File: config.mk
export PLATFORM = asap7
export DESIGN_NAME = ab_debouncer
export DESIGN_NICKNAME = d
export VERILOG_FILES = /design/src/rtl/ab_debouncer_pkg.sv /design/src/rtl/debounce_ch.sv /design/src/rtl/ab_debouncer.sv
export SDC_FILE = /design/constraint.sdc
export NUM_CORES = 1
export LEC_CHECK = 0
export ABC_AREA = 1
export BUFFER_PORTS_ARGS = -buffer_cell BUFx2_ASAP7_75t_R
export CAP_MARGIN = 20
export CORE_UTILIZATION = 55
export CORNER = TC
export CTS_BUF_LIST = BUFx8_ASAP7_75t_R BUFx16f_ASAP7_75t_R
export DETAILED_ROUTE_END_ITERATION = 7
export PLACE_DENSITY_LB_ADDON = 0.08
export SLEW_MARGIN = 20
export SYNTH_ARGS = -nofsm -noshare
export SYNTH_HDL_FRONTEND = slang
export SYNTH_SLANG_ARGS = --single-unit
File: constraint.sdc
# times in ps, capacitances in fF
create_clock -name clk -period 240 [get_ports clk]
set_input_delay 24 -clock clk [delete_from_list [all_inputs] [get_ports clk]]
set_output_delay 24 -clock clk [all_outputs]
set_load 1 [all_outputs]
File: src/rtl/ab_debouncer_pkg.sv
// Shared types and default sizing for the A/B debouncer.
package ab_debouncer_pkg;

   typedef enum logic [1:0] {
      STABLE_LOW  = 2'b00,
      WAIT_HIGH   = 2'b01,
      STABLE_HIGH = 2'b10,
      WAIT_LOW    = 2'b11
   } db_state_e;

   localparam int DEF_SYNC_STAGES     = 2;
   localparam int DEF_DEBOUNCE_CYCLES = 16;

   // Clean level implied by a state: high while settled high or while
   // still deciding whether a high level is really going away.
   function automatic logic state_is_high(input db_state_e st);
      return (st == STABLE_HIGH) || (st == WAIT_LOW);
   endfunction

endpackage

File: src/rtl/debounce_ch.sv
// One debounce channel: raw pad synchronizer, accept/reject FSM with a
// consecutive-sample counter, and registered clean level plus edge pulses.
//
// state       | meaning
// ------------+-------------------------------------------------------
// STABLE_LOW  | clean = 0, synchronized sample agrees
// WAIT_HIGH   | clean = 0, sample went high, counting high samples
// STABLE_HIGH | clean = 1, synchronized sample agrees
// WAIT_LOW    | clean = 1, sample went low, counting low samples
module debounce_ch
   import ab_debouncer_pkg::*;
#(
   parameter int SYNC_STAGES     = DEF_SYNC_STAGES,
   parameter int DEBOUNCE_CYCLES = DEF_DEBOUNCE_CYCLES
) (
   input  logic clk,
   input  logic rst_n,
   input  logic raw,
   output logic clean,
   output logic rise,
   output logic fall
);

   localparam int CW = $clog2(DEBOUNCE_CYCLES);
   localparam logic [CW-1:0] CNT_LAST = CW'(DEBOUNCE_CYCLES - 1);
   localparam logic [CW-1:0] CNT_ONE  = CW'(1);

   if (SYNC_STAGES < 2 || DEBOUNCE_CYCLES < 2) begin : g_param_check
      $error("debounce_ch: SYNC_STAGES and DEBOUNCE_CYCLES must both be >= 2");
   end

   logic [SYNC_STAGES-1:0] sync_q;
   logic                   s;
   db_state_e              state_q, state_d;
   logic [CW-1:0]          cnt_q, cnt_d;
   logic                   clean_q, clean_d;
   logic                   rise_q, rise_d;
   logic                   fall_q, fall_d;

   assign s = sync_q[SYNC_STAGES-1];

   // Shift the asynchronous pad level through the synchronizer chain.
   always_ff @(posedge clk or negedge rst_n) begin
      if (!rst_n) sync_q <= '0;
      else        sync_q <= {sync_q[SYNC_STAGES-2:0], raw};
   end

   // Next state, counter and output decode; a level change is accepted only
   // after DEBOUNCE_CYCLES consecutive disagreeing samples.
   always_comb begin
      state_d = state_q;
      cnt_d   = cnt_q;
      case (state_q)
         STABLE_LOW: begin
            if (s) begin
               state_d = WAIT_HIGH;
               cnt_d   = CNT_ONE;
            end
         end
         WAIT_HIGH: begin
            if (!s) begin
               state_d = STABLE_LOW;
               cnt_d   = '0;
            end else if (cnt_q == CNT_LAST) begin
               state_d = STABLE_HIGH;
               cnt_d   = '0;
            end else begin
               cnt_d   = cnt_q + CNT_ONE;
            end
         end
         STABLE_HIGH: begin
            if (!s) begin
               state_d = WAIT_LOW;
               cnt_d   = CNT_ONE;
            end
         end
         WAIT_LOW: begin
            if (s) begin
               state_d = STABLE_HIGH;
               cnt_d   = '0;
            end else if (cnt_q == CNT_LAST) begin
               state_d = STABLE_LOW;
               cnt_d   = '0;
            end else begin
               cnt_d   = cnt_q + CNT_ONE;
            end
         end
         default: begin
            state_d = STABLE_LOW;
            cnt_d   = '0;
         end
      endcase
      clean_d = state_is_high(state_d);
      rise_d  = clean_d & ~clean_q;
      fall_d  = ~clean_d & clean_q;
   end

   // FSM, counter and registered outputs; reset drops any pending change.
   always_ff @(posedge clk or negedge rst_n) begin
      if (!rst_n) begin
         state_q <= STABLE_LOW;
         cnt_q   <= '0;
         clean_q <= 1'b0;
         rise_q  <= 1'b0;
         fall_q  <= 1'b0;
      end else begin
         state_q <= state_d;
         cnt_q   <= cnt_d;
         clean_q <= clean_d;
         rise_q  <= rise_d;
         fall_q  <= fall_d;
      end
   end

   assign clean = clean_q;
   assign rise  = rise_q;
   assign fall  = fall_q;

endmodule

File: src/rtl/ab_debouncer.sv
// Two independent debounce channels for the A and B operands feeding the
// downstream AND stage.
module ab_debouncer
   import ab_debouncer_pkg::*;
#(
   parameter int SYNC_STAGES     = DEF_SYNC_STAGES,
   parameter int DEBOUNCE_CYCLES = DEF_DEBOUNCE_CYCLES
) (
   input  logic clk,
   input  logic rst_n,
   input  logic a_raw,
   input  logic b_raw,
   output logic a_clean,
   output logic b_clean,
   output logic a_rise,
   output logic b_rise,
   output logic a_fall,
   output logic b_fall
);

   debounce_ch #(
      .SYNC_STAGES     (SYNC_STAGES),
      .DEBOUNCE_CYCLES (DEBOUNCE_CYCLES)
   ) u_ch_a (
      .clk   (clk),
      .rst_n (rst_n),
      .raw   (a_raw),
      .clean (a_clean),
      .rise  (a_rise),
      .fall  (a_fall)
   );

   debounce_ch #(
      .SYNC_STAGES     (SYNC_STAGES),
      .DEBOUNCE_CYCLES (DEBOUNCE_CYCLES)
   ) u_ch_b (
      .clk   (clk),
      .rst_n (rst_n),
      .raw   (b_raw),
      .clean (b_clean),
      .rise  (b_rise),
      .fall  (b_fall)
   );

endmodule

==> results.md, run 1 <==
* WL M4 at 14 um
* Fillcell total at 136
* Clk Latency, worst-skew pair at 44 ps
* Global route overflow at 0
* First-pass GRT wire length at 369 um
* Cells after DPL at 156
* Power Dens Cells at 10390 nW/um^2
* Slew Limit Fails at 0
* Die Wd at 7.240 um
* Post-Route WL at 205 um
* Count of TritonRoute iterations in the first routing pass at 2
* Num CTS Buffers at 3
* Crit path time final at 195.3 ps
* Reg clk slew, reported paths at 15 ps
* DRT M2 WL at 72 um
* Clock share of power at 0.449
* HPWL after DPL at 164.1 um
* Crit path launch: u_ch_b.clean
* Area after DPL at 17.61 sq um
* Slew @ Worst Pin at 85.78 ps
* Outcome: finished, final reports clean
* Top cells by count, synth: DFFASRHQNx1, INVx1, NAND2x1
* Antenna viol nets, final at 0
* Initial drt markers at 14
* Global placement routability congestion at 0.4836
* Net Sw Frac at 0.2803
* Number of antenna diodes at 0
* Syn Inst Count at 91
* Crit path DAT at 171 ps
* Via density per instance at 5.048
* Layout Area Growth over Synthesis at 23.65%
* RSZ-0062 raised after global routing: false
* Post-place setup slack at 49.98 ps
* Int Pwr at 139.7 uW
* Clock tree from TritonCTS: done
* Sw power at 54.40 uW
* Startpoint Class: register
* Setup TNS at 0 ps
* CP Max Fanout at 4
* Fmax at 5.121 GHz
* Starting Density at 0.5680
* Final hold vios at 0
* Asr flop ratio synth at 1.000
* Pleak at 0.01195 uW
* WP data required at 216 ps
* H-tree Lvls at 1
* Relative slew slack at 0.7319
* Worst Hold Slack at 3.104 ps
* Critical R2R Launch: u_ch_b.cnt_q[0]
* Period utilisation layout at 0.8136
* Die height at 7.240 um
* Layout Cell Area excl Fill at 18.68 sq um
* Hold Buf Count CTS at 5
* Reg2Reg Depth at 4
* Non-Filler Instances at 165
* Syn Area/Cell at 0.1660 sq um
* Part of the Yosys area used for sequential elements at 0.5019
* PortBufs at 9
* Largest net degree at the start of global routing at 21
* Yosys warning count at 1
* Maximum vdd drop at 6.270 mV
* Routed wire per std cell at 1.242 um
* Worst Setup End Kind: output port
* Boundary Pins at 10
* Reg power frac at 0.411
* Final Worst Setup Slack at 44.74 ps
* Skew final at 1.496 ps
* Top-area cell type share of the netlist area at 0.5019
* M3 routed WL at 108 um
* Resize count post-CTS at 0
* Ys flop type: DFFASRHQNx1
* Largest area contributor in the netlist: DFFASRHQNx1
* Total global-route track usage at 0.05682
* Max Cap Violations at 0
* Share of layout cells above drive strength 1 at 0.3150
* Total core area at 26.59 sq um
* Gate power share at 0.140
* Rows at 19
* Clock Sink Count at 20
* DIE AREA at 52.42 sq um
* Area contributors post-synth: DFFASRHQNx1, NAND3x1, INVx1
* Root Driver: BUFx8
* Synthesized area at 15.11 sq um
* CP Class: register to output port
* Post-synth cell types at 21
* DRC Markers at 0
* FF+latch count, synth at 20
* Bufs on Longest Clock Path at 2
* Total setup buffers inserted after CTS at 0
* Vias in the first global route at 869
* # setup viols final at 0
* Most common cell in the synthesized netlist: DFFASRHQNx1
* Number of nets in the layout at 132
* Worst min-delay path category: input port to asynchronous set/reset pin
* Via count at 833
==> per-stage QoR <==
stage / total power, uW / utilization
floorplan: 102.8 / -
global placement: 106.5 / 0.6623
detailed placement: 107.0 / 0.6623
CTS: 195.9 / 0.7023
global route: 200.2 / 0.7023
finish: 194.1 / 0.7023
==> cell usage in the layout, fill, tap and decap left out, drive strengths merged <==
| master | count |
|---|---|
| AND2 | 3 |
| AND4 | 3 |
| AO21 | 2 |
| AO31 | 1 |
| BUF | 18 |
| DFFASRHQN | 20 |
| INV | 19 |
| NAND2 | 10 |
| NAND3 | 5 |
| NOR2 | 6 |
| NOR3 | 1 |
| OA21 | 1 |
| OAI21 | 6 |
| OAI22 | 4 |
| TIEHI | 20 |
| XNOR2 | 4 |
| XOR2 | 4 |
==> power groups by stage <==
stage / registers [uW] / clock network (uW) / logic (uW)
finish: 79.7 / 87.1 / 27.2
global route: 80.3 / 91.3 / 28.7
CTS: 79.8 / 88.8 / 27.3
detailed placement: 81.3 / 0 / 25.8
global placement: 81.0 / 0 / 25.5
floorplan: 80.0 / 0 / 22.8
==> registers in the layout (all words and copies together), names as in the netlist <==
signal          flops
u_ch_a.sync_q       2
u_ch_a.state_q      1
u_ch_a.rise         1
u_ch_b.clean        1
u_ch_a.fall         1
u_ch_a.clean        1
u_ch_b.sync_q       2
u_ch_b.state_q      1
u_ch_b.cnt_q        4
u_ch_b.fall         1
u_ch_b.rise         1
u_ch_a.cnt_q        4
==> final timing paths <==
check / end / slack, ps
setup / recovery: b_clean / 45
hold reg to reg: u_ch_b.sync_q[1] / 47
setup reg to reg: u_ch_b.state_q[0] / 47
min in group clk: u_ch_b.sync_q[0] / 14
max in group asynchronous: u_ch_b.cnt_q[0] / 215
hold / removal: u_ch_b.state_q[0] / 3
==> critical path, stage by stage (launching register included) <==
cell and delay, ps:
DFFASRHQNx1 82, INVx2 22, BUFx2 23
==> per-layer routing <==
metal  global-route usage  vias to the layer above  part of all wire
M1                      -                      333                 -
M2                 0.1137                      463              0.35
M3                 0.1192                       29              0.53
M4                0.01462                        8             0.068
M5                0.03156                        0             0.039
M6                      0                        0                 0
M7                      0                        -                 0
==> layout make-up <==
class	instances	area (sq um)	area share
timing repair buffer	14	1.021	0.05464
multi-input combinational	50	6.532	0.3497
sequential	20	7.582	0.4059
inverter	19	0.8602	0.04606
tap	38	1.108	0.05933
tie	20	0.8748	0.04684
clock buffer	4	0.6998	0.03747
==> cell families (layout without fill, tap and decap cells) <==
family | after synthesis | count (layout) | share of synthesized area
DFF | 20 | 20 | 0.5019
AOI/OAI and AO/OA | 14 | 14 | 0.1187
and+or+nand+nor | 28 | 28 | 0.2278
buffers and inverters | 20 | 37 | 0.06274
xor gates and xnor gates | 8 | 8 | 0.08591
other | 1 | 20 | 0.002896
(Power assumes the default switching activity.)
==> inputs of run 2 (changes only) <==
--- a/config.mk
+++ b/config.mk
@@ -8,7 +8,7 @@
 export ABC_AREA = 1
 export BUFFER_PORTS_ARGS = -buffer_cell BUFx2_ASAP7_75t_R
 export CAP_MARGIN = 20
-export CORE_UTILIZATION = 55
+export CORE_UTILIZATION = 52
 export CORNER = TC
 export CTS_BUF_LIST = BUFx8_ASAP7_75t_R BUFx16f_ASAP7_75t_R
 export DETAILED_ROUTE_END_ITERATION = 7
==> constraint.sdc (replaced) <==
# times in ps, capacitances in fF
create_clock -name clk -period 175 [get_ports clk]
set_input_delay 17.5 -clock clk [delete_from_list [all_inputs] [get_ports clk]]
set_output_delay 17.5 -clock clk [all_outputs]
set_load 1 [all_outputs]
==> run 2 against run 1 <==
Effect of this change: the run now ends with negative setup slack unresolved; count of clock-buffer cells in the layout unchanged; largest cell class unchanged; clock skew increased by 0.14 ps; largest power group unchanged; critical endpoint is now a_clean; total power increased by 44%.
==> results.md, run 2 (same netlist as run 1, synthesis figures left out) <==
* Outcome: finished, violations left
* Failing checks: negative setup slack
* Slowest stage delay, CP at 66 ps (-16 ps)
* Global route overflow at 0 (unchanged)
* Reg2Reg Depth at 3 (-1)
* Largest registers: u_ch_a.cnt_q x4, u_ch_b.cnt_q x4
* Crit path time final at 178.2 ps
* Reg clk slew, reported paths at 15 ps (about the same)
* Total core area at 27.43 sq um (+3.1%)
* Storage cell area at 7.582 sq um (unchanged)
* Root Driver: BUFx8
* Initial drt markers at 4 (-10)
* Slew @ Worst Pin at 82.22 ps (-3.558 ps)
* Post-Route WL at 221 um (+7.8%)
* Reg power frac at 0.377 (-0.034)
* DIE AREA at 54.60 sq um (+4.2%)
* Final hold vios at 0 (unchanged)
* Routed wire per std cell at 1.182 um (-4.9%)
* Int Pwr at 201.3 uW (+44%)
* Crit path DAT at 161 ps (-11 ps)
* Layout Utilization at 0.7581 (+0.05580)
* HPWL after DPL at 173.6 um (+5.8%)
* Layout Area Growth over Synthesis at 37.64%
* Number of antenna diodes at 0 (unchanged)
* Sw power at 77.70 uW (+43%)
* RSZ-0062 raised after global routing: true
* Boundary Pins at 10 (unchanged)
* FF-to-FF End: u_ch_a.rise
* Pleak at 0.01588 uW (+33%)
* Largest net degree at the start of global routing at 21 (unchanged)
* Worst path cell trace: INVx1, BUFx2
* Antenna viol nets, final at 0 (unchanged)
* Critical R2R Launch: u_ch_a.cnt_q[0]
* Bufs on Longest Clock Path at 2 (unchanged)
* Skew final at 1.640 ps (+0.1441 ps)
* Starting Density at 0.5508 (-0.01721)
* Number of nets in the layout at 154 (+17%)
* CP max-delay cell: DFFASRHQNx1
* Clk Latency, worst-skew pair at 45 ps (about the same)
* Startpoint Class: register
* Count of TritonRoute iterations in the first routing pass at 2 (unchanged)
* Most common cell after layout, fill and taps aside: BUFx3
* PortBufs at 9 (unchanged)
* Fmax at 5.612 GHz
* CP Class: register to output port
* Clock Sink Count at 20 (unchanged)
* Maximum vdd drop at 8.051 mV (+28%)
* DRT M2 WL at 85 um (+18%)
* Register-to-Register Setup Slack at -2 ps (-49 ps)
* Relative slew slack at 0.7431 (+0.01112)
* Worst min-delay path category: input port to register
* Worst Hold Slack at 7.338 ps (+4.234 ps)
* Worst Setup End Kind: output port
* Die height at 7.389 um (+2.1%)
* Die Wd at 7.389 um (+2.1%)
* Final Worst Setup Slack at -3.193 ps (-47.93 ps)
* DRC Markers at 0 (unchanged)
* Via count at 915 (+9.8%)
* Share of layout cells above drive strength 1 at 0.4295 (+0.1146)
* # setup viols final at 6 (+6)
* Fillcell total at 132 (-2.9%)
* Via density per instance at 4.893 (-3.1%)
* Power Dens Cells at 13420 nW/um^2 (+29%)
* Worst setup endpoint: a_clean
* Clock share of power at 0.428 (-0.021)
* WP data required at 158 ps (-58 ps)
* Max Cap Violations at 0 (unchanged)
* WL M4 at 20 um (+43%)
* First-pass GRT wire length at 377 um (+2.2%)
* Setup TNS at -8.910 ps (-8.910 ps)
* M3 routed WL at 111 um (+2.8%)
* Vias in the first global route at 895 (+3.0%)
* Num CTS Buffers at 3 (unchanged)
* Slew Limit Fails at 0 (unchanged)
* Gate power share at 0.195 (+0.055)
* Period utilisation layout at 1.018
* Most frequent cells in the layout: BUFx3, DFFASRHQNx1, TIEHIx1
* Rows at 19 (unchanged)
* Crit path launch: u_ch_a.clean
* Clock tree from TritonCTS: done
* Total global-route track usage at 0.05858 (+0.001759)
* H-tree Lvls at 1 (unchanged)
* Net Sw Frac at 0.2785 (-0.001832)
* CP Max Fanout at 3 (-1)
* Global placement routability congestion at 0.4925 (+1.8%)
* Area of the multi-input gates at 6.648 sq um (+1.8%)
-- run 2: cell types whose count changed in the layout (fill, tap and decap cells not counted) --
cell and change:
INVx3 +1, BUFx6f +1, BUFx3 +21, NAND2x2 +2, INVx2 -1, NAND2x1 -2
-- run 2: how the worst min path moves through the flow --
stage                     start  depth (start not counted)                to  slack (ps)
final                     b_raw                          3  u_ch_b.sync_q[0]           7
after global routing      b_raw                          3  u_ch_b.sync_q[0]           6
after CTS                 b_raw                          3  u_ch_b.sync_q[0]           7
after detailed placement  b_raw                          1  u_ch_b.sync_q[0]          23
after global placement    b_raw                          1  u_ch_b.sync_q[0]          23
after floorplan           rst_n                          0      u_ch_a.clean          -4
-- run 2: power groups by stage --
| stage | registers, uW | logic [uW] | clock network (uW) |
|---|---|---|---|
| floorplan | 110 | 31.4 | 0 |
| global placement | 107 | 48.1 | 0 |
| detailed placement | 108 | 48.9 | 0 |
| CTS | 105 | 53.7 | 121 |
| global route | 106 | 57.1 | 125 |
| finish | 105 | 54.3 | 119 |
-- run 2: metal layers --
metal | part of all wire | global-route usage
M2 | 0.38 | 0.1209
M3 | 0.50 | 0.1186
M4 | 0.090 | 0.02634
M5 | 0.018 | 0.02202
M6 | 0 | 0
M7 | 0 | 0
-- run 2: final cells by class --
| cell class | count | area share |
|---|---|---|
| clock buffer | 4 | 0.03366 |
| timing repair buffer | 36 | 0.1445 |
| multi-input combinational | 50 | 0.3198 |
| sequential | 20 | 0.3647 |
| inverter | 19 | 0.04208 |
| tie | 20 | 0.04208 |
| tap | 38 | 0.05330 |
-- run 2: worst max-delay path: cells and delay by family (launching register included) --
kind     cells  cell delay, ps
buf+inv      2              50
flops        1              66
-- run 2: timing repair --
item                                    CTS  global route
endpoints found under the hold margin    22             0
resized for setup                         2             3
pin swaps                                 5             3
hold buffers                              6             0
endpoints found under the setup margin    8            14
setup buffers                             7             0
-- run 2: per-stage QoR --
stage | total power [uW] | cells | area [sq um] | setup WS (ps)
3_5_place_dp | 156.4 | 170 | 18.84 | -5.914
6_report | 279.0 | 187 | 20.79 | -3.193
2_1_floorplan | 141.0 | 110 | 15.94 | -6.960
5_1_grt | 288.1 | 187 | 20.79 | -8.884
3_3_place_gp | 155.4 | 170 | 18.84 | -4.917
4_1_cts | 280.4 | 187 | 20.62 | -3.236
==> inputs of run 3 (changes only) <==
--- a/config.mk
+++ b/config.mk
@@ -10,9 +10,8 @@
 export CAP_MARGIN = 20
 export CORE_UTILIZATION = 52
 export CORNER = TC
-export CTS_BUF_LIST = BUFx8_ASAP7_75t_R BUFx16f_ASAP7_75t_R
 export DETAILED_ROUTE_END_ITERATION = 7
-export PLACE_DENSITY_LB_ADDON = 0.08
+export PLACE_DENSITY = 0.76
 export SLEW_MARGIN = 20
 export SYNTH_ARGS = -nofsm -noshare
 export SYNTH_HDL_FRONTEND = slang
==> run 3 against run 2 <==
Effect of this change: the flow still finishes with violations (negative setup slack); combinational power rose by 2%; first-iteration DRC count rose to 2.8 times the previous value; routed wire length rose by 7.7%; critical path depth rose by 2; clock skew rose by 2.2 ps; via count rose by 6.2%; cell area fell by 3.2%; register-to-register slack got worse by 3 ps; sequential power barely moved; fmax fell by 1.1%; critical endpoint is now u_ch_a.cnt_q[1]; largest cell class unchanged.
==> results.md, run 3 (same netlist as run 1, synthesis figures left out) <==
* Worst setup endpoint: u_ch_a.cnt_q[1]
* Register-to-Register Setup Slack at -5 ps (-3 ps)
* Largest net degree at the start of global routing at 21 (unchanged)
* FF-to-FF End: u_ch_a.cnt_q[1]
* Global route overflow at 0 (unchanged)
* Total core area at 27.43 sq um (unchanged)
* Vias in the first global route at 914 (+2.1%)
* DRC Markers at 0 (unchanged)
* RSZ-0062 raised after global routing: true
* Via density per instance at 5.254 (+7.4%)
* Net Sw Frac at 0.3470 (+0.06849)
* Int Pwr at 141.3 uW (-30%)
* Bufs on Longest Clock Path at 2 (unchanged)
* Clk Latency, worst-skew pair at 46 ps (about the same)
* Clock share of power at 0.261 (-0.167)
* Clock tree from TritonCTS: done
* Via count at 972 (+6.2%)
* Total global-route track usage at 0.06334 (+0.004767)
* Relative slew slack at 0.7385 (-0.004535)
* Routed wire per std cell at 1.286 um (+8.9%)
* Worst min-delay path category: input port to asynchronous set/reset pin
* Clock Sink Count at 20 (unchanged)
* PortBufs at 9 (unchanged)
* Post-Route WL at 238 um (+7.7%)
* DIE AREA at 54.60 sq um (unchanged)
* Reg power frac at 0.482 (+0.105)
* Count of TritonRoute iterations in the first routing pass at 2 (unchanged)
* Worst Setup End Kind: register
* Antenna viol nets, final at 0 (unchanged)
* Outcome: finished, violations left
* Initial drt markers at 11 (+7)
* Reg clk slew, reported paths at 32 ps (+17 ps)
* Non-Filler Instances at 185 (-1.1%)
* Critical R2R Launch: u_ch_a.clean
* Number of antenna diodes at 0 (unchanged)
* # setup viols final at 9 (+3)
* Sw power at 75.06 uW (-3.4%)
* Rows at 19 (unchanged)
* Starting Density at 0.5508 (unchanged)
* Max Cap Violations at 0 (unchanged)
* First-pass GRT wire length at 409 um (+8.5%)
* Gate power share at 0.257 (+0.062)
* Cells after DPL at 168 (-1.2%)
* Pleak at 0.01458 uW (-8.1%)
* Number of nets in the layout at 153 (-0.65%)
* Die height at 7.389 um (unchanged)
* CP Max Fanout at 3 (unchanged)
* Startpoint Class: register
* Largest registers: u_ch_a.cnt_q x4, u_ch_b.cnt_q x4
* Skew final at 3.840 ps (+2.200 ps)
* Slew @ Worst Pin at 83.67 ps (+1.451 ps)
* Failing checks: negative setup slack
* Worst Hold Slack at 7.082 ps (-0.2561 ps)
* Share of layout cells above drive strength 1 at 0.4150 (-0.01456)
* Crit path DAT at 211 ps (+50 ps)
* WP data required at 206 ps (+48 ps)
* Maximum vdd drop at 6.092 mV (-24%)
* Die Wd at 7.389 um (unchanged)
* Fmax at 5.553 GHz (-1.1%)
* Crit path time final at 180.1 ps (+1.894 ps)
* Boundary Pins at 10 (unchanged)
* Period utilisation layout at 1.029 (+0.01082)
* Root Driver: BUFx2
* Layout Area Growth over Synthesis at 33.30%
* Most frequent cells in the layout: DFFASRHQNx1, TIEHIx1, BUFx2
* Power Dens Cells at 10740 nW/um^2 (-20%)
* Num CTS Buffers at 3 (unchanged)
* Global placement routability congestion at 0.4773 (-3.1%)
* HPWL after DPL at 179 um (+3.1%)
* CP Class: register to register
* Crit path launch: u_ch_a.clean
* Reg2Reg Depth at 4 (+1)
* Final Worst Setup Slack at -5.088 ps (-1.894 ps)
* Final hold vios at 0 (unchanged)
* Slew Limit Fails at 0 (unchanged)
* H-tree Lvls at 1 (unchanged)
[run 3: power groups by stage]
| stage | Sequential, uW | Combinational [uW] | Clock (uW) |
|---|---|---|---|
| detailed placement | 108 | 47.3 | 0 |
| global route | 105 | 57.6 | 61.0 |
| global placement | 108 | 46.4 | 0 |
| finish | 104 | 55.6 | 56.5 |
| CTS | 104 | 54.4 | 57.6 |
| floorplan | 110 | 31.4 | 0 |
[run 3: layer usage]
metal	wire length, um	part of all wire	GRT usage
M2	90	0.38	0.1387
M3	122	0.51	0.1223
M4	17	0.071	0.02235
M5	8	0.034	0.02936
M6	0	0	0
M7	0	0	0
[run 3: per-stage QoR]
| step | setup TNS (ps) | cell area, sq um | total power, uW | util | setup WS, ps |
|---|---|---|---|---|---|
| global route | -86.28 | 20.14 | 223.3 | 0.7342 | -12.03 |
| detailed placement | -16.45 | 18.66 | 155.2 | 0.6805 | -4.550 |
| finish | -27.70 | 20.14 | 216.3 | 0.7342 | -5.088 |
| global placement | -1.673 | 18.66 | 154.0 | 0.6805 | -0.9886 |
| floorplan | -24.56 | 15.94 | 141.0 | - | -6.960 |
| CTS | -22.68 | 20.08 | 216.1 | 0.7321 | -4.931 |
[run 3: layout make-up]
cell class              count  area, sq um
fillers                   121        7.290
repair buffers             35        2.887
tie cells                  20       0.8748
inverters                  19       0.8748
clock buffers               3       0.2187
multi-input cells          50        6.590
flip-flops and latches     20        7.582
well taps                  38        1.108
[run 3: worst min-delay path by stage]
stage / startpoint / endpoint / depth (start not counted)
floorplan: rst_n / u_ch_a.clean / 0
finish: rst_n / u_ch_b.sync_q[0] / 3
global placement: b_raw / u_ch_b.sync_q[0] / 1
global route: rst_n / u_ch_b.sync_q[0] / 3
CTS: rst_n / u_ch_b.cnt_q[1] / 3
detailed placement: b_raw / u_ch_b.sync_q[0] / 1
[run 3: critical path, cell delays in order, from the launching register on]
cell,delay (ps)
DFFASRHQNx1,67
BUFx3,26
XOR2x2,39
NAND2x2,15
OAI22x1,17
[run 3: timing repair]
action / in CTS / in global routing
setup buffers: 6 / 0
gates resized for setup: 3 / 1
endpoints found under the hold margin: 22 / 0
pin swaps: 5 / 4
hold buffers: 8 / 0
endpoints found under the setup margin: 9 / 15
